## config.mk

```make
export PLATFORM = asap7
export DESIGN_NAME = pong_referee_flat
export DESIGN_NICKNAME = d
export VERILOG_FILES = /design/src/rtl/pong_pkg.sv /design/src/rtl/pong_referee_if.sv /design/src/rtl/paddle_hit_detect.sv /design/src/rtl/pong_referee.sv /design/src/flat_wrapper.sv
export SDC_FILE = /design/constraint.sdc
export NUM_CORES = 1
export LEC_CHECK = 0
export BUFFER_PORTS_ARGS = -buffer_cell BUFx2_ASAP7_75t_R
export CORE_MARGIN = 2
export CORE_UTILIZATION = 34
export CORNER = BC
export CTS_BUF_LIST = BUFx16f_ASAP7_75t_R
export CTS_CLUSTER_SIZE = 12
export DETAILED_ROUTE_END_ITERATION = 12
export HOLD_SLACK_MARGIN = 2.0
export PLACE_DENSITY = 0.68
export SETUP_SLACK_MARGIN = 15.0
export SYNTH_ARGS = -nofsm -noshare
export SYNTH_HDL_FRONTEND = slang
export SYNTH_SLANG_ARGS = --single-unit
```

## constraint.sdc

```tcl
# times in ps, capacitances in fF
create_clock -name game_clk -period 335 [get_ports game_clk]
set_input_delay 67 -clock game_clk [delete_from_list [all_inputs] [get_ports game_clk]]
set_output_delay 67 -clock game_clk [all_outputs]
set_load 2 [all_outputs]
```

## src/rtl/pong_pkg.sv

```systemverilog
`default_nettype none
// ============================================================================
//  Module   : pong_pkg
//  Purpose  : Shared widths and referee state encoding for the pong referee
//             block and its ball-controller interface.
//  Revision : 1.0 - initial release
// ============================================================================
package pong_pkg;

    localparam int COORD_W = 10;  // pixel coordinate width
    localparam int SCORE_W = 4;   // per-player score width
    localparam int VEL_W   = 4;   // ball x velocity width
    localparam int SIZE_W  = 5;   // ball width/height field width

    typedef enum logic [2:0] {
        IDLE       = 3'd0,
        SERVE_WAIT = 3'd1,
        SERVE      = 3'd2,
        ARM        = 3'd3,
        PLAY       = 3'd4,
        WAIT_FLIP  = 3'd5,
        GAME_OVER  = 3'd6
    } pong_state_t;

endpackage : pong_pkg
`default_nettype wire

```

## src/rtl/pong_referee_if.sv

```systemverilog
`default_nettype none
// ============================================================================
//  Module   : pong_referee_if
//  Purpose  : Link between the ball collision controller (master) and the
//             referee (slave).
//  Signals  : x_ball/y_ball/x_ball_dir/width_ball/height_ball  ball -> referee
//             bounce_x/serve/serve_dir/ball_active/ball_vel     referee -> ball
//  Revision : 1.0 - initial release
// ============================================================================
interface pong_referee_if;
    import pong_pkg::*;

    logic [COORD_W-1:0] x_ball;
    logic [COORD_W-1:0] y_ball;
    logic               x_ball_dir;
    logic [SIZE_W-1:0]  width_ball;
    logic [SIZE_W-1:0]  height_ball;
    logic               bounce_x;
    logic               serve;
    logic               serve_dir;
    logic               ball_active;
    logic [VEL_W-1:0]   ball_vel;

    modport master (
        output x_ball, y_ball, x_ball_dir, width_ball, height_ball,
        input  bounce_x, serve, serve_dir, ball_active, ball_vel
    );

    modport slave (
        input  x_ball, y_ball, x_ball_dir, width_ball, height_ball,
        output bounce_x, serve, serve_dir, ball_active, ball_vel
    );

endinterface : pong_referee_if
`default_nettype wire

```

## src/rtl/paddle_hit_detect.sv

```systemverilog
`default_nettype none
// ============================================================================
//  Module   : paddle_hit_detect
//  Purpose  : Combinational ball/paddle overlap test for one side.
//             SIDE=0: left paddle, tested on the ball left edge while moving left.
//             SIDE=1: right paddle, tested on the ball right edge while moving right.
//  Ports    : i_x_ball, i_y_ball, i_x_ball_dir, i_width_ball, i_height_ball,
//             i_y_paddle (paddle top edge), o_hit
//  Revision : 1.0 - initial release
// ============================================================================
module paddle_hit_detect
    import pong_pkg::*;
#(
    parameter bit SIDE     = 1'b0,
    parameter int X_FACE   = 40,
    parameter int PADDLE_W = 8,
    parameter int PADDLE_H = 64
) (
    input  wire logic [COORD_W-1:0] i_x_ball,
    input  wire logic [COORD_W-1:0] i_y_ball,
    input  wire logic               i_x_ball_dir,
    input  wire logic [SIZE_W-1:0]  i_width_ball,
    input  wire logic [SIZE_W-1:0]  i_height_ball,
    input  wire logic [COORD_W-1:0] i_y_paddle,
    output logic                    o_hit
);

    // One extra bit so position + size never wraps.
    localparam int                  c_EXT_W    = COORD_W + 1;
    localparam logic [c_EXT_W-1:0]  c_X_FACE   = c_EXT_W'(X_FACE);
    localparam logic [c_EXT_W-1:0]  c_PADDLE_W = c_EXT_W'(PADDLE_W);
    localparam logic [c_EXT_W-1:0]  c_PADDLE_H = c_EXT_W'(PADDLE_H);

    logic [c_EXT_W-1:0] w_x_left;
    logic [c_EXT_W-1:0] w_x_right;
    logic [c_EXT_W-1:0] w_edge;
    logic [c_EXT_W-1:0] w_y_top;
    logic [c_EXT_W-1:0] w_y_bot;
    logic [c_EXT_W-1:0] w_pad_top;
    logic [c_EXT_W-1:0] w_pad_bot;
    logic               w_dir_ok;
    logic               w_y_ok;
    logic               w_x_ok;

    assign w_x_left  = {1'b0, i_x_ball};
    assign w_x_right = w_x_left + {{(c_EXT_W-SIZE_W){1'b0}}, i_width_ball};
    assign w_y_top   = {1'b0, i_y_ball};
    assign w_y_bot   = w_y_top + {{(c_EXT_W-SIZE_W){1'b0}}, i_height_ball};
    assign w_pad_top = {1'b0, i_y_paddle};
    assign w_pad_bot = w_pad_top + c_PADDLE_H;

    // The edge facing the paddle: left edge for the left side, right edge otherwise.
    assign w_edge   = SIDE ? w_x_right : w_x_left;
    assign w_dir_ok = (i_x_ball_dir == SIDE);
    assign w_y_ok   = (w_y_bot >= w_pad_top) && (w_y_top <= w_pad_bot);

    generate
        if (SIDE == 1'b0) begin : g_left
            // Leading edge inside (X_FACE-PADDLE_W, X_FACE]
            assign w_x_ok = (w_edge <= c_X_FACE) && ((w_edge + c_PADDLE_W) > c_X_FACE);
        end else begin : g_right
            // Leading edge inside [X_FACE, X_FACE+PADDLE_W)
            assign w_x_ok = (w_edge >= c_X_FACE) && (w_edge < (c_X_FACE + c_PADDLE_W));
        end
    endgenerate

    assign o_hit = w_dir_ok && w_x_ok && w_y_ok;

endmodule : paddle_hit_detect
`default_nettype wire

```

## src/rtl/pong_referee.sv

```systemverilog
`default_nettype none
// ============================================================================
//  Module   : pong_referee
//  Purpose  : Pong referee. Watches the ball every game tick, requests paddle
//             bounces, scores goals, re-serves after a delay and detects the
//             end of the match.
//  Ports    : game_clk, reset (sync, active high), start,
//             y_lpaddle, y_rpaddle, ball (pong_referee_if.slave),
//             score_l, score_r, game_over, winner
//  Config   : SPEEDUP_EN - when defined, every HITS_PER_UP-th paddle hit raises
//             ball_vel by one (saturating at VEL_MAX); reset to VEL_INIT on serve.
//  Revision : 1.0 - initial release
// ============================================================================
module pong_referee
    import pong_pkg::*;
#(
    parameter int X_LPADDLE   = 40,
    parameter int X_RPADDLE   = 600,
    parameter int PADDLE_W    = 8,
    parameter int PADDLE_H    = 64,
    parameter int X_LGOAL     = 8,
    parameter int X_RGOAL     = 632,
    parameter int WIN_SCORE   = 9,
    parameter int SERVE_TICKS = 120,
    parameter int VEL_INIT    = 2,
    parameter int VEL_MAX     = 6,
    parameter int HITS_PER_UP = 4
) (
    input  wire logic               game_clk,
    input  wire logic               reset,
    input  wire logic               start,
    input  wire logic [COORD_W-1:0] y_lpaddle,
    input  wire logic [COORD_W-1:0] y_rpaddle,
    pong_referee_if.slave           ball,
    output logic [SCORE_W-1:0]      score_l,
    output logic [SCORE_W-1:0]      score_r,
    output logic                    game_over,
    output logic                    winner
);

    localparam int                  c_EXT_W      = COORD_W + 1;
    localparam int                  c_CNT_W      = $clog2(SERVE_TICKS + 1);
    localparam logic [c_CNT_W-1:0]  c_SERVE_LAST = c_CNT_W'(SERVE_TICKS - 1);
    localparam logic [SCORE_W-1:0]  c_WIN        = SCORE_W'(WIN_SCORE);
    localparam logic [c_EXT_W-1:0]  c_X_LGOAL    = c_EXT_W'(X_LGOAL);
    localparam logic [c_EXT_W-1:0]  c_X_RGOAL    = c_EXT_W'(X_RGOAL);
    // Serve speed never starts above the ceiling.
    localparam logic [VEL_W-1:0]    c_VEL_INIT   = VEL_W'((VEL_INIT > VEL_MAX) ? VEL_MAX : VEL_INIT);

    pong_state_t         r_state,     w_state_nxt;
    logic [c_CNT_W-1:0]  r_cnt,       w_cnt_nxt;
    logic [SCORE_W-1:0]  r_score_l,   w_score_l_nxt;
    logic [SCORE_W-1:0]  r_score_r,   w_score_r_nxt;
    logic                r_bounce,    w_bounce_nxt;
    logic                r_serve,     w_serve_nxt;
    logic                r_serve_dir, w_serve_dir_nxt;
    logic                r_active,    w_active_nxt;
    logic [VEL_W-1:0]    r_vel,       w_vel_nxt;
    logic                r_game_over, w_game_over_nxt;
    logic                r_winner,    w_winner_nxt;
    logic                r_flip_dir,  w_flip_dir_nxt;

`ifdef SPEEDUP_EN
    localparam int                  c_HITS_W    = $clog2(HITS_PER_UP + 1);
    localparam logic [c_HITS_W-1:0] c_HITS_LAST = c_HITS_W'(HITS_PER_UP - 1);
    localparam logic [VEL_W-1:0]    c_VEL_MAX   = VEL_W'(VEL_MAX);
    logic [c_HITS_W-1:0] r_hits, w_hits_nxt;
`else
    // Speed-up disabled: HITS_PER_UP has no effect on this build.
    if (HITS_PER_UP < 1) begin : g_no_speedup
    end
`endif

    logic               w_hit_l;
    logic               w_hit_r;
    logic               w_goal_l;
    logic               w_goal_r;
    logic [c_EXT_W-1:0] w_x_right;
    logic [SCORE_W-1:0] w_score_l_inc;
    logic [SCORE_W-1:0] w_score_r_inc;

    paddle_hit_detect #(
        .SIDE(1'b0), .X_FACE(X_LPADDLE), .PADDLE_W(PADDLE_W), .PADDLE_H(PADDLE_H)
    ) u_hit_l (
        .i_x_ball(ball.x_ball), .i_y_ball(ball.y_ball), .i_x_ball_dir(ball.x_ball_dir),
        .i_width_ball(ball.width_ball), .i_height_ball(ball.height_ball),
        .i_y_paddle(y_lpaddle), .o_hit(w_hit_l)
    );

    paddle_hit_detect #(
        .SIDE(1'b1), .X_FACE(X_RPADDLE), .PADDLE_W(PADDLE_W), .PADDLE_H(PADDLE_H)
    ) u_hit_r (
        .i_x_ball(ball.x_ball), .i_y_ball(ball.y_ball), .i_x_ball_dir(ball.x_ball_dir),
        .i_width_ball(ball.width_ball), .i_height_ball(ball.height_ball),
        .i_y_paddle(y_rpaddle), .o_hit(w_hit_r)
    );

    assign w_x_right     = {1'b0, ball.x_ball} + {{(c_EXT_W-SIZE_W){1'b0}}, ball.width_ball};
    assign w_goal_l      = !ball.x_ball_dir && ({1'b0, ball.x_ball} <= c_X_LGOAL);
    assign w_goal_r      = ball.x_ball_dir && (w_x_right >= c_X_RGOAL);
    assign w_score_l_inc = r_score_l + SCORE_W'(1);
    assign w_score_r_inc = r_score_r + SCORE_W'(1);

    always_comb begin
        w_state_nxt     = r_state;
        w_cnt_nxt       = r_cnt;
        w_score_l_nxt   = r_score_l;
        w_score_r_nxt   = r_score_r;
        w_bounce_nxt    = 1'b0;
        w_serve_dir_nxt = r_serve_dir;
        w_vel_nxt       = r_vel;
        w_winner_nxt    = r_winner;
        w_flip_dir_nxt  = r_flip_dir;
`ifdef SPEEDUP_EN
        w_hits_nxt      = r_hits;
`endif
        case (r_state)
            IDLE, GAME_OVER: begin
                if (start) begin
                    w_state_nxt     = SERVE_WAIT;
                    w_cnt_nxt       = '0;
                    w_score_l_nxt   = '0;
                    w_score_r_nxt   = '0;
                    w_serve_dir_nxt = 1'b1;
                    w_winner_nxt    = 1'b0;
                end
            end
            SERVE_WAIT: begin
                if (r_cnt == c_SERVE_LAST) begin
                    w_state_nxt = SERVE;
                    w_vel_nxt   = c_VEL_INIT;
`ifdef SPEEDUP_EN
                    w_hits_nxt  = '0;
`endif
                end else begin
                    w_cnt_nxt = r_cnt + c_CNT_W'(1);
                end
            end
            SERVE:   w_state_nxt = ARM;
            ARM:     w_state_nxt = PLAY;
            PLAY: begin
                // Hit takes priority over goal if both ever evaluate true.
                if (w_hit_l || w_hit_r) begin
                    w_state_nxt    = WAIT_FLIP;
                    w_bounce_nxt   = 1'b1;
                    w_flip_dir_nxt = ball.x_ball_dir;
`ifdef SPEEDUP_EN
                    if (r_hits == c_HITS_LAST) begin
                        w_hits_nxt = '0;
                        if (r_vel < c_VEL_MAX) begin
                            w_vel_nxt = r_vel + VEL_W'(1);
                        end
                    end else begin
                        w_hits_nxt = r_hits + c_HITS_W'(1);
                    end
`endif
                end else if (w_goal_l) begin
                    w_score_r_nxt = w_score_r_inc;
                    if (w_score_r_inc == c_WIN) begin
                        w_state_nxt  = GAME_OVER;
                        w_winner_nxt = 1'b1;
                    end else begin
                        w_state_nxt     = SERVE_WAIT;
                        w_cnt_nxt       = '0;
                        w_serve_dir_nxt = 1'b0;
                    end
                end else if (w_goal_r) begin
                    w_score_l_nxt = w_score_l_inc;
                    if (w_score_l_inc == c_WIN) begin
                        w_state_nxt  = GAME_OVER;
                        w_winner_nxt = 1'b0;
                    end else begin
                        w_state_nxt     = SERVE_WAIT;
                        w_cnt_nxt       = '0;
                        w_serve_dir_nxt = 1'b1;
                    end
                end
            end
            WAIT_FLIP: begin
                // Detection resumes only once the ball controller has flipped direction.
                if (ball.x_ball_dir != r_flip_dir) begin
                    w_state_nxt = PLAY;
                end
            end
            default: w_state_nxt = IDLE;
        endcase

        // Level outputs follow the state being entered so they are registered.
        w_serve_nxt     = (w_state_nxt == SERVE);
        w_active_nxt    = (w_state_nxt == PLAY) || (w_state_nxt == WAIT_FLIP);
        w_game_over_nxt = (w_state_nxt == GAME_OVER);
    end

    always_ff @(posedge game_clk) begin
        if (reset) begin
            r_state     <= IDLE;
            r_cnt       <= '0;
            r_score_l   <= '0;
            r_score_r   <= '0;
            r_bounce    <= 1'b0;
            r_serve     <= 1'b0;
            r_serve_dir <= 1'b1;
            r_active    <= 1'b0;
            r_vel       <= c_VEL_INIT;
            r_game_over <= 1'b0;
            r_winner    <= 1'b0;
            r_flip_dir  <= 1'b0;
`ifdef SPEEDUP_EN
            r_hits      <= '0;
`endif
        end else begin
            r_state     <= w_state_nxt;
            r_cnt       <= w_cnt_nxt;
            r_score_l   <= w_score_l_nxt;
            r_score_r   <= w_score_r_nxt;
            r_bounce    <= w_bounce_nxt;
            r_serve     <= w_serve_nxt;
            r_serve_dir <= w_serve_dir_nxt;
            r_active    <= w_active_nxt;
            r_vel       <= w_vel_nxt;
            r_game_over <= w_game_over_nxt;
            r_winner    <= w_winner_nxt;
            r_flip_dir  <= w_flip_dir_nxt;
`ifdef SPEEDUP_EN
            r_hits      <= w_hits_nxt;
`endif
        end
    end

    assign ball.bounce_x    = r_bounce;
    assign ball.serve       = r_serve;
    assign ball.serve_dir   = r_serve_dir;
    assign ball.ball_active = r_active;
    assign ball.ball_vel    = r_vel;
    assign score_l          = r_score_l;
    assign score_r          = r_score_r;
    assign game_over        = r_game_over;
    assign winner           = r_winner;

endmodule : pong_referee
`default_nettype wire
```

## src/flat_wrapper.sv

```systemverilog
// flat-port wrapper written by rule: the top's interface ports become plain ports
module pong_referee_flat import pong_pkg::*;
#(
    parameter int X_LPADDLE   = 40,
    parameter int X_RPADDLE   = 600,
    parameter int PADDLE_W    = 8,
    parameter int PADDLE_H    = 64,
    parameter int X_LGOAL     = 8,
    parameter int X_RGOAL     = 632,
    parameter int WIN_SCORE   = 9,
    parameter int SERVE_TICKS = 120,
    parameter int VEL_INIT    = 2,
    parameter int VEL_MAX     = 6,
    parameter int HITS_PER_UP = 4
)
  (game_clk, reset, start, y_lpaddle, y_rpaddle, score_l, score_r, game_over, winner, ball_x_ball, ball_y_ball, ball_x_ball_dir, ball_width_ball, ball_height_ball, ball_bounce_x, ball_serve, ball_serve_dir, ball_ball_active, ball_ball_vel);
  pong_referee_if ball_i ();
  input  wire logic game_clk;
  input  wire logic reset;
  input  wire logic start;
  input  wire logic [COORD_W-1:0] y_lpaddle;
  input  wire logic [COORD_W-1:0] y_rpaddle;
  output logic [SCORE_W-1:0] score_l;
  output logic [SCORE_W-1:0] score_r;
  output logic game_over;
  output logic winner;
  input wire logic [$bits(ball_i.x_ball)-1:0] ball_x_ball;
  input wire logic [$bits(ball_i.y_ball)-1:0] ball_y_ball;
  input wire logic [$bits(ball_i.x_ball_dir)-1:0] ball_x_ball_dir;
  input wire logic [$bits(ball_i.width_ball)-1:0] ball_width_ball;
  input wire logic [$bits(ball_i.height_ball)-1:0] ball_height_ball;
  output wire logic [$bits(ball_i.bounce_x)-1:0] ball_bounce_x;
  output wire logic [$bits(ball_i.serve)-1:0] ball_serve;
  output wire logic [$bits(ball_i.serve_dir)-1:0] ball_serve_dir;
  output wire logic [$bits(ball_i.ball_active)-1:0] ball_ball_active;
  output wire logic [$bits(ball_i.ball_vel)-1:0] ball_ball_vel;
  assign ball_i.x_ball = ball_x_ball;
  assign ball_i.y_ball = ball_y_ball;
  assign ball_i.x_ball_dir = ball_x_ball_dir;
  assign ball_i.width_ball = ball_width_ball;
  assign ball_i.height_ball = ball_height_ball;
  assign ball_bounce_x = ball_i.bounce_x;
  assign ball_serve = ball_i.serve;
  assign ball_serve_dir = ball_i.serve_dir;
  assign ball_ball_active = ball_i.ball_active;
  assign ball_ball_vel = ball_i.ball_vel;
  pong_referee #(.X_LPADDLE(X_LPADDLE), .X_RPADDLE(X_RPADDLE), .PADDLE_W(PADDLE_W), .PADDLE_H(PADDLE_H), .X_LGOAL(X_LGOAL), .X_RGOAL(X_RGOAL), .WIN_SCORE(WIN_SCORE), .SERVE_TICKS(SERVE_TICKS), .VEL_INIT(VEL_INIT), .VEL_MAX(VEL_MAX), .HITS_PER_UP(HITS_PER_UP)) u_core (.game_clk(game_clk), .reset(reset), .start(start), .y_lpaddle(y_lpaddle), .y_rpaddle(y_rpaddle), .ball(ball_i), .score_l(score_l), .score_r(score_r), .game_over(game_over), .winner(winner));
endmodule
```

Yosys cells after proc, flatten, opt, wreduce, memory -nomap -nowiden

Cells that the tools add are included.

Register bits: 25
Output and inout port bits: 18

Equality and inequality tests: 25
Order comparisons: 10
Add/sub/neg operators: 8
Reduce and logical (&&, ||, !) cells: 24
Muxes and demuxes: 40
Bitwise operators: 2

Operators by type and width:

| operator                                                         | number |
|---|---|
| two-way mux 7 bit                                                | 7 |
| two-way mux 3 bit                                                | 8 |
| two-way mux 4 bit                                                | 6 |
| adder 10 x 5 -> 11 bit                                           | 2 |
| adder 10 x 7 -> 11 bit (second input constant)                   | 2 |
| >= comparator 11 x 10 -> 1 bit                                   | 2 |
| >= comparator 11 x 10 -> 1 bit (second input constant)           | 2 |
| less-or-equal comparator 10 x 11 -> 1 bit                        | 2 |
| case mux 7 bit (3 select lines)                                  | 1 |
| equality test 3 bit (second input constant)                      | 6 |
| case mux 3 bit (6 select lines)                                  | 1 |
| case mux 4 bit (2 select lines)                                  | 2 |
| two-way mux 1 bit                                                | 13 |
| AND reduction 6 bit                                              | 2 |
| adder 10 x 4 -> 11 bit (second input constant)                   | 1 |
| greater-than comparator 11 x 6 -> 1 bit (second input constant)  | 1 |
| less-than comparator 11 x 10 -> 1 bit (second input constant)    | 1 |
| less-or-equal comparator 10 x 4 -> 1 bit (second input constant) | 1 |
| less-or-equal comparator 10 x 6 -> 1 bit (second input constant) | 1 |
| logical AND 1 bit                                                | 10 |
| equality test 3 x 2 -> 1 bit (second input constant)             | 3 |
| adder 4 x 1 -> 4 bit (second input constant)                     | 2 |
| equality test 4 bit (second input constant)                      | 2 |
| != test 2 bit (second input constant)                            | 4 |
| other kinds (20)                                                 | 27 |

Longest topological paths before layout

Gate-level depths: netlist (run 1).

Word-level depth: 10
Mapped depth: 13

By module

A second synthesis (run 1) with hierarchy kept.

Cell total of the unflattened synthesis: 447
Area, all modules: 51.744 µm²

By module, submodules not included:

| module                              | times used | seq. area each (µm²) | area each (µm²) | cells each |
|---|---|---|---|---|
| pong_referee                        | 1          | 7.290                | 25.880          | 220 |
| paddle_hit_detect at u_core.u_hit_r | 1          | 0.000                | 13.355          | 116 |
| paddle_hit_detect at u_core.u_hit_l | 1          | 0.000                | 12.510          | 111 |

Least setup slack after synthesis (run 1)

No wires, ideal clock.

Path kind: input to register
Start: input port ball_y_ball[1]
End: register u_core.r_state[0]
Path buffers: 1
Arrival time: 348.3 ps
Slack: -28.5 ps
Required time: 319.8 ps
Library setup time: 15.2 ps
Cell stages on the path: 13
Cell sequence: INVx1 FAx1 AO21x1 AO21x1 MAJx2 AND3x1 BUFx2 FAx1 AOI21x1 AND4x1 AO221x1 AND5x1 OA31x2

Longest elaborated chain between the ends: 7
Elaborated cells on any way between the ends: 12
Those cells by class: add/sub: 1; order compare: 4; mux: 2; reduce/logical: 5

RTL lines:

| item                                | line                    | text |
|---|---|---|
| start: declaration                  | flat_wrapper.sv:28      | `input wire logic [$bits(ball_i.y_ball)-1:0] ball_y_ball;` |
| adder 10 x 5 -> 11 bit              | paddle_hit_detect.sv:48 | `assign w_y_bot = w_y_top + {{(c_EXT_W-SIZE_W){1'b0}}, i_height_ball};` |
| >= comparator 11 x 10 -> 1 bit      | paddle_hit_detect.sv:55 | `assign w_y_ok = (w_y_bot >= w_pad_top) && (w_y_top <= w_pad_bot);` |
| logical AND 1 bit                   | paddle_hit_detect.sv:55 |  |
| logical AND 1 bit                   | paddle_hit_detect.sv:67 | `assign o_hit = w_dir_ok && w_x_ok && w_y_ok;` |
| logical OR 1 bit (*)                | pong_referee.sv:143     | `if (w_hit_l \|\| w_hit_r) begin` |
| two-way mux 3 bit (*)               | pong_referee.sv:143     |  |
| case mux 3 bit (6 select lines) (*) | pong_referee.sv:117     | `case (r_state)` |
| end signal: assignment              | pong_referee.sv:212     | `r_state <= w_state_nxt;` |
| end: declaration                    | pong_referee.sv:50      | `pong_state_t r_state, w_state_nxt;` |

Mark *: on every way between the ends. The rest lies on a longest branch, timed or not.
A chain may end at the register's enable or synchronous reset.

Final worst setup path (run 1)

Start: input port ball_y_ball[0]
End: register u_core.r_state[0]

Same word-level chain as after synthesis.

==> results by group, run 1 <==
Run
  – MaxCap Viol Count: 0

Global route
  – Vias in the first global route: 3479
  – Overall routing resource usage: 0.0497
  – First-pass GRT wire length: 1580 um
  – Final global-route overflow total: 0
  – Largest net degree at the start of global routing: 14

Route
  – Routed wl M3: 448 um
  – Initial DRC Count: 77
  – WL M4: 97 um
  – ANT nets after route: 0
  – Via count: 3651
  – DR DRC count: 0
  – Wl on M2: 360 um
  – Wirelength per Cell: 1.79 um
  – DRT Pass-1 Iters: 3
  – Routed WL: 979 um
  – Vias per Instance: 6.69

Clock network
  – Clock transition at the registers of the reported paths: 9 ps
  – CTS Hold Bufs: 0
  – Skew-Pair Late Insertion Delay: 29 ps
  – CTS sink count: 25
  – TritonCTS buffer count: 3
  – Buffer levels on the longest clock path: 2
  – Root Driver: BUFx16f
  – CTS H-tree depth: 1
  – CTS tree: done

Setup path
  – R2r worst-path depth: 9
  – Reg-to-reg setup timing slack: 78 ps
  – Critical path class: in -> reg
  – CP Launch Type: input pin
  – Crit path capture type: flop
  – CP Max Fanout: 3
  – Crit path required time: 355 ps
  – Arrival time worst endpoint: 340 ps
  – Worst reg2reg path startpoint: u_core.r_state[2]
  – Critical Path Sink: u_core.r_state[0]
  – Beginning of the critical path: ball_y_ball[0]
  – R2R Path End: u_core.r_cnt[6]

Pwr
  – PwrDens: 7740 nW/um2
  – Int Pwr: 0.000288 W
  – Switch share: 0.301
  – Leakage power: 34.3 nW
  – Max IR drop VDD: 8570 uV
  – Clock power frac: 0.302
  – Net Sw Power: 0.000124 W
  – Sequential fraction of design power: 0.284
  – Comb power frac: 0.414

Yosys
  – Share of the synthesized area in the top cell type: 0.168
  – Synth Cell Area: 43.5 um2
  – Seq/Total Area, Yosys: 0.168
  – Synth warn: 1
  – Commonest cells post-synth: INVx1, AO21x1, AND2x2, DFFHQNx1, NAND2x1
  – Most used DFF post-synth: DFFHQNx1
  – Cells after Synth: 388
  – Post-synth cell types: 41
  – Yosys reg bits: 25
  – Avg Cell Area, Syn: 0.112 um2
  – Largest area contributor in the netlist: DFFHQNx1
  – Synth top area cells: DFFHQNx1, AO21x1, INVx1, XNOR2x2, AND2x2
  – Asr flop ratio synth: 0
  – Most frequent cell after synthesis: INVx1

Run status
  – Status: finished, final reports clean

Placement
  – Post-DP HPWL: 849 um
  – Gpl congestion: 0.597
  – IO buf count: 67

Floorplanning
  – Core area: 124 um2
  – Site Rows: 41
  – Ports: 72
  – DIE HEIGHT: 15.3 um
  – Die W: 15.3 um
  – Initial core utilization: 0.350
  – Die area: 234 um2

Layout
  – Diodes inserted: 0
  – Final Util: 0.428
  – Layout cell share with drive strength beyond 1: 0.438
  – NumNets Final: 523
  – # fillers: 637
  – Area Overhead vs Synth: 22.3%

STA
  – Max-slew violations: 0
  – Rel. slew slack: 0.796
  – Final Skew: 1.40 ps
  – Hold slack: 46.3 ps
  – Final setup viols: 0
  – Worst-Margin Slew: 65.4 ps
  – Final worst-path cycle share: 0.957
  – Minimum clock period: 320 ps
  – Final Hold Fails: 0
  – Fmax: 3120 MHz
  – Unrepaired setup endpoints after global routing: true

Hold path
  – Worst hold path class: reg -> reg
  – Hold path cells: 2
[metal layers]
metal	GRT usage	share of wire
M2	0.0982	0.37
M3	0.0990	0.46
M4	0.0228	0.099
M5	0.0236	0.074
M6	0	0
M7	0	0
[kinds of logic after synthesis]
family          after synthesis  synth area share
flops                        25             0.168
compound gates              112             0.311
buf+inv                      75            0.0868
xor+xnor                     21            0.0781
simple gates                140             0.308
other cells                   2           0.00201
fa+ha+maj                    13            0.0459
[critical path, cell delays in order]
cell and delay [ps]:
BUFx12f 10, NAND2x2 8, FAx1 19, AO21x1 22, AO21x1 18, MAJx2 22
AND3x4 22, FAx1 36, AOI21x1 16, AND4x1 22, AO221x1 25, AND5x1 31
OA31x2 21
[final cells by class]
| cell class | count | area (um2) | area share |
|---|---|---|---|
| inverters | 58 | 2.60 | 0.0488 |
| flip-flops and latches | 25 | 7.29 | 0.137 |
| clock buffers | 3 | 0.962 | 0.0181 |
| well taps | 82 | 2.39 | 0.0450 |
| repair buffers | 87 | 7.19 | 0.135 |
| multi-input cells | 286 | 32.5 | 0.612 |
| tie cells | 4 | 0.175 | 0.00329 |
| clock inverters | 1 | 0.0437 | 0.000822 |
[power groups by stage]
stage | Clock, W | Sequential (W) | Combinational, W
2_1_floorplan | 0 | 0.000119 | 0.000123
3_3_place_gp | 0 | 0.000120 | 0.000161
3_5_place_dp | 0 | 0.000120 | 0.000163
4_1_cts | 0.000125 | 0.000117 | 0.000167
5_1_grt | 0.000128 | 0.000117 | 0.000178
6_report | 0.000124 | 0.000117 | 0.000171
[registers in the layout, summed over array words and instances (netlist names)]
signal,flops
u_core.score_l,4
u_core.score_r,4
u_core.r_flip_dir,1
u_core.ball.serve_dir,1
u_core.r_cnt,7
u_core.ball.serve,1
u_core.r_state,3
u_core.ball.ball_active,1
u_core.ball.bounce_x,1
u_core.game_over,1
u_core.winner,1
[what timing repair did]
item	4_1_cts	5_1_grt
setup buffers	2	2
setup endpoints to repair	3	3
endpoints found under the hold margin	0	0
pin swaps	4	13
resized for setup	5	12
[metrics by stage]
step,instances,setup slack [ps],TNS (ps),area (um2),total power [W]
after floorplan,390,-10.9,-29.4,43.7,0.000242
after global placement,538,-21.4,-60.1,51.1,0.000281
after detailed placement,538,-26.7,-75.4,51.1,0.000283
after CTS,544,11.7,0,52.5,0.000409
after global routing,546,7.87,0,53.2,0.000423
final,546,14.5,0,53.2,0.000411
[how the worst min path moves through the flow]
stage	start	end	slack [ps]
3_5_place_dp	u_core.score_l[3]	u_core.score_l[3]	46
4_1_cts	u_core.score_l[3]	u_core.score_l[3]	46
2_1_floorplan	u_core.score_l[3]	u_core.score_l[3]	44
6_report	u_core.score_l[3]	u_core.score_l[3]	46
3_3_place_gp	u_core.score_l[3]	u_core.score_l[3]	45
5_1_grt	u_core.score_l[3]	u_core.score_l[3]	49
[placed cells by master, fill, tap and decap left out, types with 3 or more instances in the layout]
master / synthesis / routed
AO22x1: 4 / 3
OR3x1: 17 / 17
OA211x2: 11 / 11
INVx1: 58 / 57
XNOR2x2: 15 / 15
AND2x2: 25 / 25
MAJx2: 9 / 9
AND5x1: 5 / 5
NAND2x1: 22 / 21
BUFx4f: 0 / 3
AO21x1: 30 / 29
OA21x2: 15 / 15
NAND3x1: 6 / 6
XOR2x2: 4 / 4
OR2x2: 12 / 12
AO31x2: 4 / 4
FAx1: 4 / 4
BUFx2: 17 / 63
BUFx16f: 0 / 3
NOR2x1: 15 / 15
AO221x1: 7 / 7
DFFHQNx1: 25 / 25
BUFx3: 0 / 18
OA22x2: 3 / 3
AOI21x1: 13 / 13
AND3x1: 18 / 17
OAI21x1: 12 / 12
AND4x1: 8 / 8
TIELOx1: 1 / 3
OR4x1: 5 / 5
NOR3x1: 3 / 3
Power figures use the tool's default switching activity.
==> run 2, diff against run 1 <==
--- a/config.mk
+++ b/config.mk
@@ -5,15 +5,16 @@
 export SDC_FILE = /design/constraint.sdc
 export NUM_CORES = 1
 export LEC_CHECK = 0
+export ABC_CLOCK_PERIOD_IN_PS = 361
 export BUFFER_PORTS_ARGS = -buffer_cell BUFx2_ASAP7_75t_R
 export CORE_MARGIN = 2
-export CORE_UTILIZATION = 34
+export CORE_UTILIZATION = 54
 export CORNER = BC
 export CTS_BUF_LIST = BUFx16f_ASAP7_75t_R
 export CTS_CLUSTER_SIZE = 12
 export DETAILED_ROUTE_END_ITERATION = 12
 export HOLD_SLACK_MARGIN = 2.0
-export PLACE_DENSITY = 0.68
+export PLACE_DENSITY = 0.91
 export SETUP_SLACK_MARGIN = 15.0
 export SYNTH_ARGS = -nofsm -noshare
 export SYNTH_HDL_FRONTEND = slang
==> constraint.sdc (replaced) <==
# times in ps, capacitances in fF
create_clock -name game_clk -period 361 [get_ports game_clk]
set_input_delay 72.2 -clock game_clk [delete_from_list [all_inputs] [get_ports game_clk]]
set_output_delay 72.2 -clock game_clk [all_outputs]
set_load 2 [all_outputs]
==> results by group, run 2 (synthesis gave the netlist of run 1 again) <==
Run status
  – Status: finished, final reports clean

STA
  – Final Hold Fails: 0
  – Rel. slew slack: 0.795
  – Unrepaired setup endpoints after global routing: false
  – Final worst-path cycle share: 0.933
  – Max-slew violations: 0
  – Final setup viols: 0
  – Fmax: 2970 MHz
  – Hold slack: 46.5 ps
  – Worst-Margin Slew: 65.4 ps
  – Minimum clock period: 337 ps
  – Final Skew: 2.68 ps
  – Final WS setup: 24.3 ps

Clock network
  – Clock transition at the registers of the reported paths: 12 ps
  – TritonCTS buffer count: 3
  – CTS Hold Bufs: 0
  – Post-CTS resize count: 0
  – Buffer levels on the longest clock path: 2
  – Post-CTS setup buffer count: 0
  – CTS sink count: 25
  – Skew-Pair Late Insertion Delay: 31 ps
  – Root Driver: BUFx16f
  – CTS tree: done
  – CTS H-tree depth: 1

Setup path
  – Arrival time worst endpoint: 356 ps
  – Beginning of the critical path: ball_height_ball[0]
  – CP Max Fanout: 3
  – CP Launch Type: input pin
  – Critical path class: in -> reg
  – Crit path capture type: flop
  – R2r worst-path depth: 9
  – Crit path required time: 380 ps
  – Critical Path Sink: u_core.r_state[0]
  – Reg-to-reg setup timing slack: 103 ps
  – Worst reg2reg path startpoint: u_core.r_state[2]
  – R2R Path End: u_core.r_cnt[6]

Floorplanning
  – Die area: 168 um2
  – DIE HEIGHT: 13.0 um
  – Die W: 13.0 um
  – Site Rows: 32
  – Core area: 77.0 um2
  – Ports: 72
  – Initial core utilization: 0.565

Placement
  – Post-DP HPWL: 815 um
  – Gpl congestion: 0.598
  – Pre-CTS WS: -8.68 ps
  – IO buf count: 67
  – Placed cells: 512

Layout
  – Commonest cells after routing, fill and taps aside: BUFx2, INVx1, AO21x1
  – Largest Register: u_core.r_cnt
  – Layout cell share with drive strength beyond 1: 0.418
  – Area Overhead vs Synth: 17.1%
  – Diodes inserted: 0
  – Max FFs per register: 7
  – Finished Layout Cells: 516
  – Most common cell after layout, fill and taps aside: BUFx2
  – NumNets Final: 511

Pwr
  – Switch share: 0.307
  – Max IR drop VDD: 3350 uV
  – Final Power: 0.000371 W
  – Clock power frac: 0.312
  – Net Sw Power: 0.000114 W
  – PwrDens: 7290 nW/um2
  – Leakage power: 32.8 nW
  – Sequential fraction of design power: 0.291
  – Int Pwr: 0.000257 W
  – Comb power frac: 0.397

Global route
  – Overall routing resource usage: 0.0676
  – First-pass GRT wire length: 1560 um
  – Largest net degree at the start of global routing: 16
  – Final global-route overflow total: 0
  – Vias in the first global route: 3482

Route
  – Wirelength per Cell: 1.82 um
  – Routed WL: 941 um
  – Vias per Instance: 7.07
  – ANT nets after route: 0
  – Initial DRC Count: 60
  – Via count: 3647
  – DR DRC count: 0
  – DRT Pass-1 Iters: 4

Run
  – MaxCap Viol Count: 0

Hold path
  – Worst hold path class: reg -> reg
## run 2: changes by cell type in the layout (fill, tap and decap cells not counted), sizes merged
cell | previous run | this run
BUF | 90 | 78
## run 2: stage by stage
stage	TNS, ps	utilization	cell area (um2)
3_5_place_dp	-22.1	0.648	49.9
4_1_cts	0	0.662	50.9
5_1_grt	0	0.662	50.9
3_3_place_gp	0	0.648	49.9
6_report	0	0.662	50.9
2_1_floorplan	0	-	43.7
## run 2: per-layer routing
metal	up-vias	GRT usage	wire, um
M7	-	0	0
M2	1903	0.135	320
M6	0	0	0
M1	1467	-	-
M4	38	0.0276	111
M3	239	0.142	455
M5	0	0.0244	54
## run 2: worst min-delay path by stage
stage | from | to | slack, ps | cells past startpoint
after floorplan | u_core.score_l[3] | u_core.score_l[3] | 44 | 2
after global placement | u_core.score_l[3] | u_core.score_l[3] | 45 | 2
after detailed placement | u_core.score_l[3] | u_core.score_l[3] | 46 | 2
after CTS | u_core.score_l[3] | u_core.score_l[3] | 46 | 2
after global routing | u_core.score_l[3] | u_core.score_l[3] | 48 | 2
final | u_core.score_l[3] | u_core.score_l[3] | 47 | 2
## run 2: power groups by stage
stage	sequential [W]	clock, W	combinational, W
2_1_floorplan	0.000111	0	0.000114
4_1_cts	0.000108	0.000116	0.000147
6_report	0.000108	0.000116	0.000147
3_3_place_gp	0.000111	0	0.000144
3_5_place_dp	0.000111	0	0.000147
5_1_grt	0.000108	0.000120	0.000153
## run 2: critical path: stages
cell and delay (ps):
BUFx2 14, NAND2x2 7, FAx1 25, AO21x1 19, AO21x1 18, MAJx2 21, AND3x1 25, FAx1 41
AOI21x1 16, AND4x1 23, AO221x1 23, AND5x1 30, OA31x2 21
## run 2: final cells by class
type,count,area (um2)
flip-flops and latches,25,7.29
tie cells,4,0.175
inverters,58,2.60
well taps,64,1.87
multi-input cells,286,32.4
fillers,392,26.1
clock buffers,3,0.962
repair buffers,75,5.58
clock inverters,1,0.0583
==> run 3, diff against run 2 <==
--- a/config.mk
+++ b/config.mk
@@ -5,8 +5,10 @@
 export SDC_FILE = /design/constraint.sdc
 export NUM_CORES = 1
 export LEC_CHECK = 0
+export ABC_AREA = 1
 export ABC_CLOCK_PERIOD_IN_PS = 361
 export BUFFER_PORTS_ARGS = -buffer_cell BUFx2_ASAP7_75t_R
+export CAP_MARGIN = 30
 export CORE_MARGIN = 2
 export CORE_UTILIZATION = 54
 export CORNER = BC
@@ -14,7 +16,7 @@
 export CTS_CLUSTER_SIZE = 12
 export DETAILED_ROUTE_END_ITERATION = 12
 export HOLD_SLACK_MARGIN = 2.0
-export PLACE_DENSITY = 0.91
+export PLACE_DENSITY = 0.9
 export SETUP_SLACK_MARGIN = 15.0
 export SYNTH_ARGS = -nofsm -noshare
 export SYNTH_HDL_FRONTEND = slang
==> results by group, run 3 <==
Run status
  – Status: finished, final reports clean

Pwr
  – PwrDens: 7170 nW/um2
  – Leakage power: 33.8 nW
  – Max IR drop VDD: 3250 uV

Placement
  – Gpl congestion: 0.602
  – IO buf count: 67
  – Pre-CTS WS: -1.81 ps
  – Post-DP HPWL: 828 um
  – Placed cells: 560

STA
  – Max-slew violations: 0
  – Unrepaired setup endpoints after global routing: false
  – Final setup viols: 0
  – Fmax: 3020 MHz
  – Worst-Margin Slew: 79.7 ps
  – Minimum clock period: 331 ps
  – Final Hold Fails: 0
  – Final WS setup: 30.2 ps
  – Rel. slew slack: 0.751
  – Hold slack: 46.2 ps
  – Final Skew: 1.65 ps
  – Sum of negative setup slack: 0 ps
  – Final worst-path cycle share: 0.916

Clock network
  – Post-CTS resize count: 0
  – Clock transition at the registers of the reported paths: 9 ps
  – Buffer levels on the longest clock path: 2
  – CTS sink count: 25
  – CTS H-tree depth: 1
  – CTS tree: done
  – CTS Hold Bufs: 0
  – Root Driver: BUFx16f
  – Post-CTS setup buffer count: 0
  – TritonCTS buffer count: 3
  – Skew-Pair Late Insertion Delay: 29 ps

Global route
  – First-pass GRT wire length: 1610 um
  – M4 usage in global routing: 0.0284
  – GR peak layer: M2
  – Largest net degree at the start of global routing: 14
  – Vias in the first global route: 3565
  – Overall routing resource usage: 0.0651
  – Final global-route overflow total: 0
  – GR Layer Usage M3: 0.132
  – GR Layer Usage M2: 0.137

Yosys
  – Synth top area cells: DFFHQNx1, AOI21x1, NOR2x1, INVx1, NAND2x1
  – Commonest cells post-synth: INVx1, NOR2x1, AOI21x1, NAND2x1, AND2x2
  – Yosys reg bits: 25
  – Asr flop ratio synth: 0
  – Most frequent cell after synthesis: INVx1
  – Avg Cell Area, Syn: 0.107 um2
  – Post-synth cell types: 40
  – Seq/Total Area, Yosys: 0.156
  – Synth Cell Area: 46.6 um2
  – Cells after Synth: 435
  – Share of the synthesized area in the top cell type: 0.156
  – Largest area contributor in the netlist: DFFHQNx1
  – Synth warn: 1
  – Most used DFF post-synth: DFFHQNx1

Layout
  – Largest Register: u_core.r_cnt
  – Most common cell after layout, fill and taps aside: INVx1
  – Max FFs per register: 7
  – Final Util: 0.654
  – # fillers: 396
  – Multi-input gate area: 34.6 um2
  – Area occupied by registers: 7.29 um2
  – NumNets Final: 557
  – Diodes inserted: 0
  – Commonest cells after routing, fill and taps aside: INVx1, BUFx2, NOR2x1
  – Area Overhead vs Synth: 15.3%
  – Finished Layout Cells: 564
  – Layout cell share with drive strength beyond 1: 0.325

Setup path
  – CP Launch Type: input pin
  – Critical path class: in -> reg
  – Worst reg2reg path startpoint: u_core.r_state[0]
  – Crit path capture type: flop
  – Crit path required time: 380 ps
  – R2r worst-path depth: 9
  – R2R Path End: u_core.r_cnt[5]
  – Arrival time worst endpoint: 350 ps
  – Reg-to-reg setup timing slack: 65 ps
  – CP Max Fanout: 5

Floorplanning
  – Ports: 72
  – Die W: 13.3 um
  – Die area: 177 um2
  – Initial core utilization: 0.567
  – Site Rows: 33
  – DIE HEIGHT: 13.3 um
  – Core area: 82.3 um2

Route
  – Routed WL: 943 um
  – DR DRC count: 0
  – ANT nets after route: 0
  – Wirelength per Cell: 1.67 um
  – Via count: 3666
  – Initial DRC Count: 51
  – Vias per Instance: 6.50
  – WL M4: 105 um
  – DRT Pass-1 Iters: 4
  – Wl on M2: 353 um
  – Routed wl M3: 448 um

Hold path
  – Hold path cells: 3
  – Hold Crit Start: u_core.ball.serve_dir
  – Worst hold path class: reg -> reg
  – Hold path endpoint: u_core.ball.serve_dir

Run
  – MaxCap Viol Count: 0
run 3: layout make-up:
cell class | instances | share of cell area
clock buffer | 3 | 0.0179
clock inverter | 1 | 0.000813
inverter | 82 | 0.0683
multi-input combinational | 314 | 0.644
sequential | 25 | 0.136
tap | 66 | 0.0358
tie | 4 | 0.00325
timing repair buffer | 69 | 0.0941
run 3: logic make-up after synthesis:
kind of cell | share of synthesized area
buffers and inverters | 0.0988
and+or+nand+nor | 0.308
other | 0.00188
DFF | 0.156
adders and majority gates | 0.0372
AOI/OAI and AO/OA | 0.322
xor gates and xnor gates | 0.0757
run 3: critical path: stages:
cell and delay [ps]:
BUFx2 14, NAND2x1 13, FAx1 21, OAI21x1 12, INVx1 9, OAI21x1 13
AOI21x1 13, NAND2x1 20, NOR2x2 19, FAx1 38, AOI21x1 17, NAND3x1 18
NOR3x1 13, OAI21x1 11, AOI21x1 13, AND2x2 22, NOR2x2 7
run 3: report_power, final:
group / switching, W / leakage [nW] / internal (W)
combinational: 0.0000906 / 28.7 / 0.0000697
sequential: 0.00000265 / 4.08 / 0.000108
clock: 0.0000382 / 0.995 / 0.0000766
run 3: worst max path at each step:
stage	to	depth (start not counted)	slack, ps	from
after floorplan	u_core.r_flip_dir	16	16	ball_y_ball[0]
after global placement	u_core.r_flip_dir	17	4	ball_y_ball[0]
after detailed placement	u_core.r_flip_dir	17	-2	ball_y_ball[0]
after CTS	u_core.r_flip_dir	17	32	ball_y_ball[0]
after global routing	u_core.r_flip_dir	17	20	ball_y_ball[0]
final	u_core.r_flip_dir	17	30	ball_y_ball[0]
run 3: metrics by stage:
stage | area (um2) | power, W
6_report | 53.8 | 0.000386
2_1_floorplan | 46.7 | 0.000240
4_1_cts | 53.8 | 0.000387
3_3_place_gp | 52.8 | 0.000271
5_1_grt | 53.8 | 0.000397
3_5_place_dp | 52.8 | 0.000273
run 3: routing by layer:
metal	share of wire	up-vias
M3	0.48	195
M4	0.11	37
M7	0	-
M1	-	1527
M5	0.037	0
M6	0	0
M2	0.37	1907
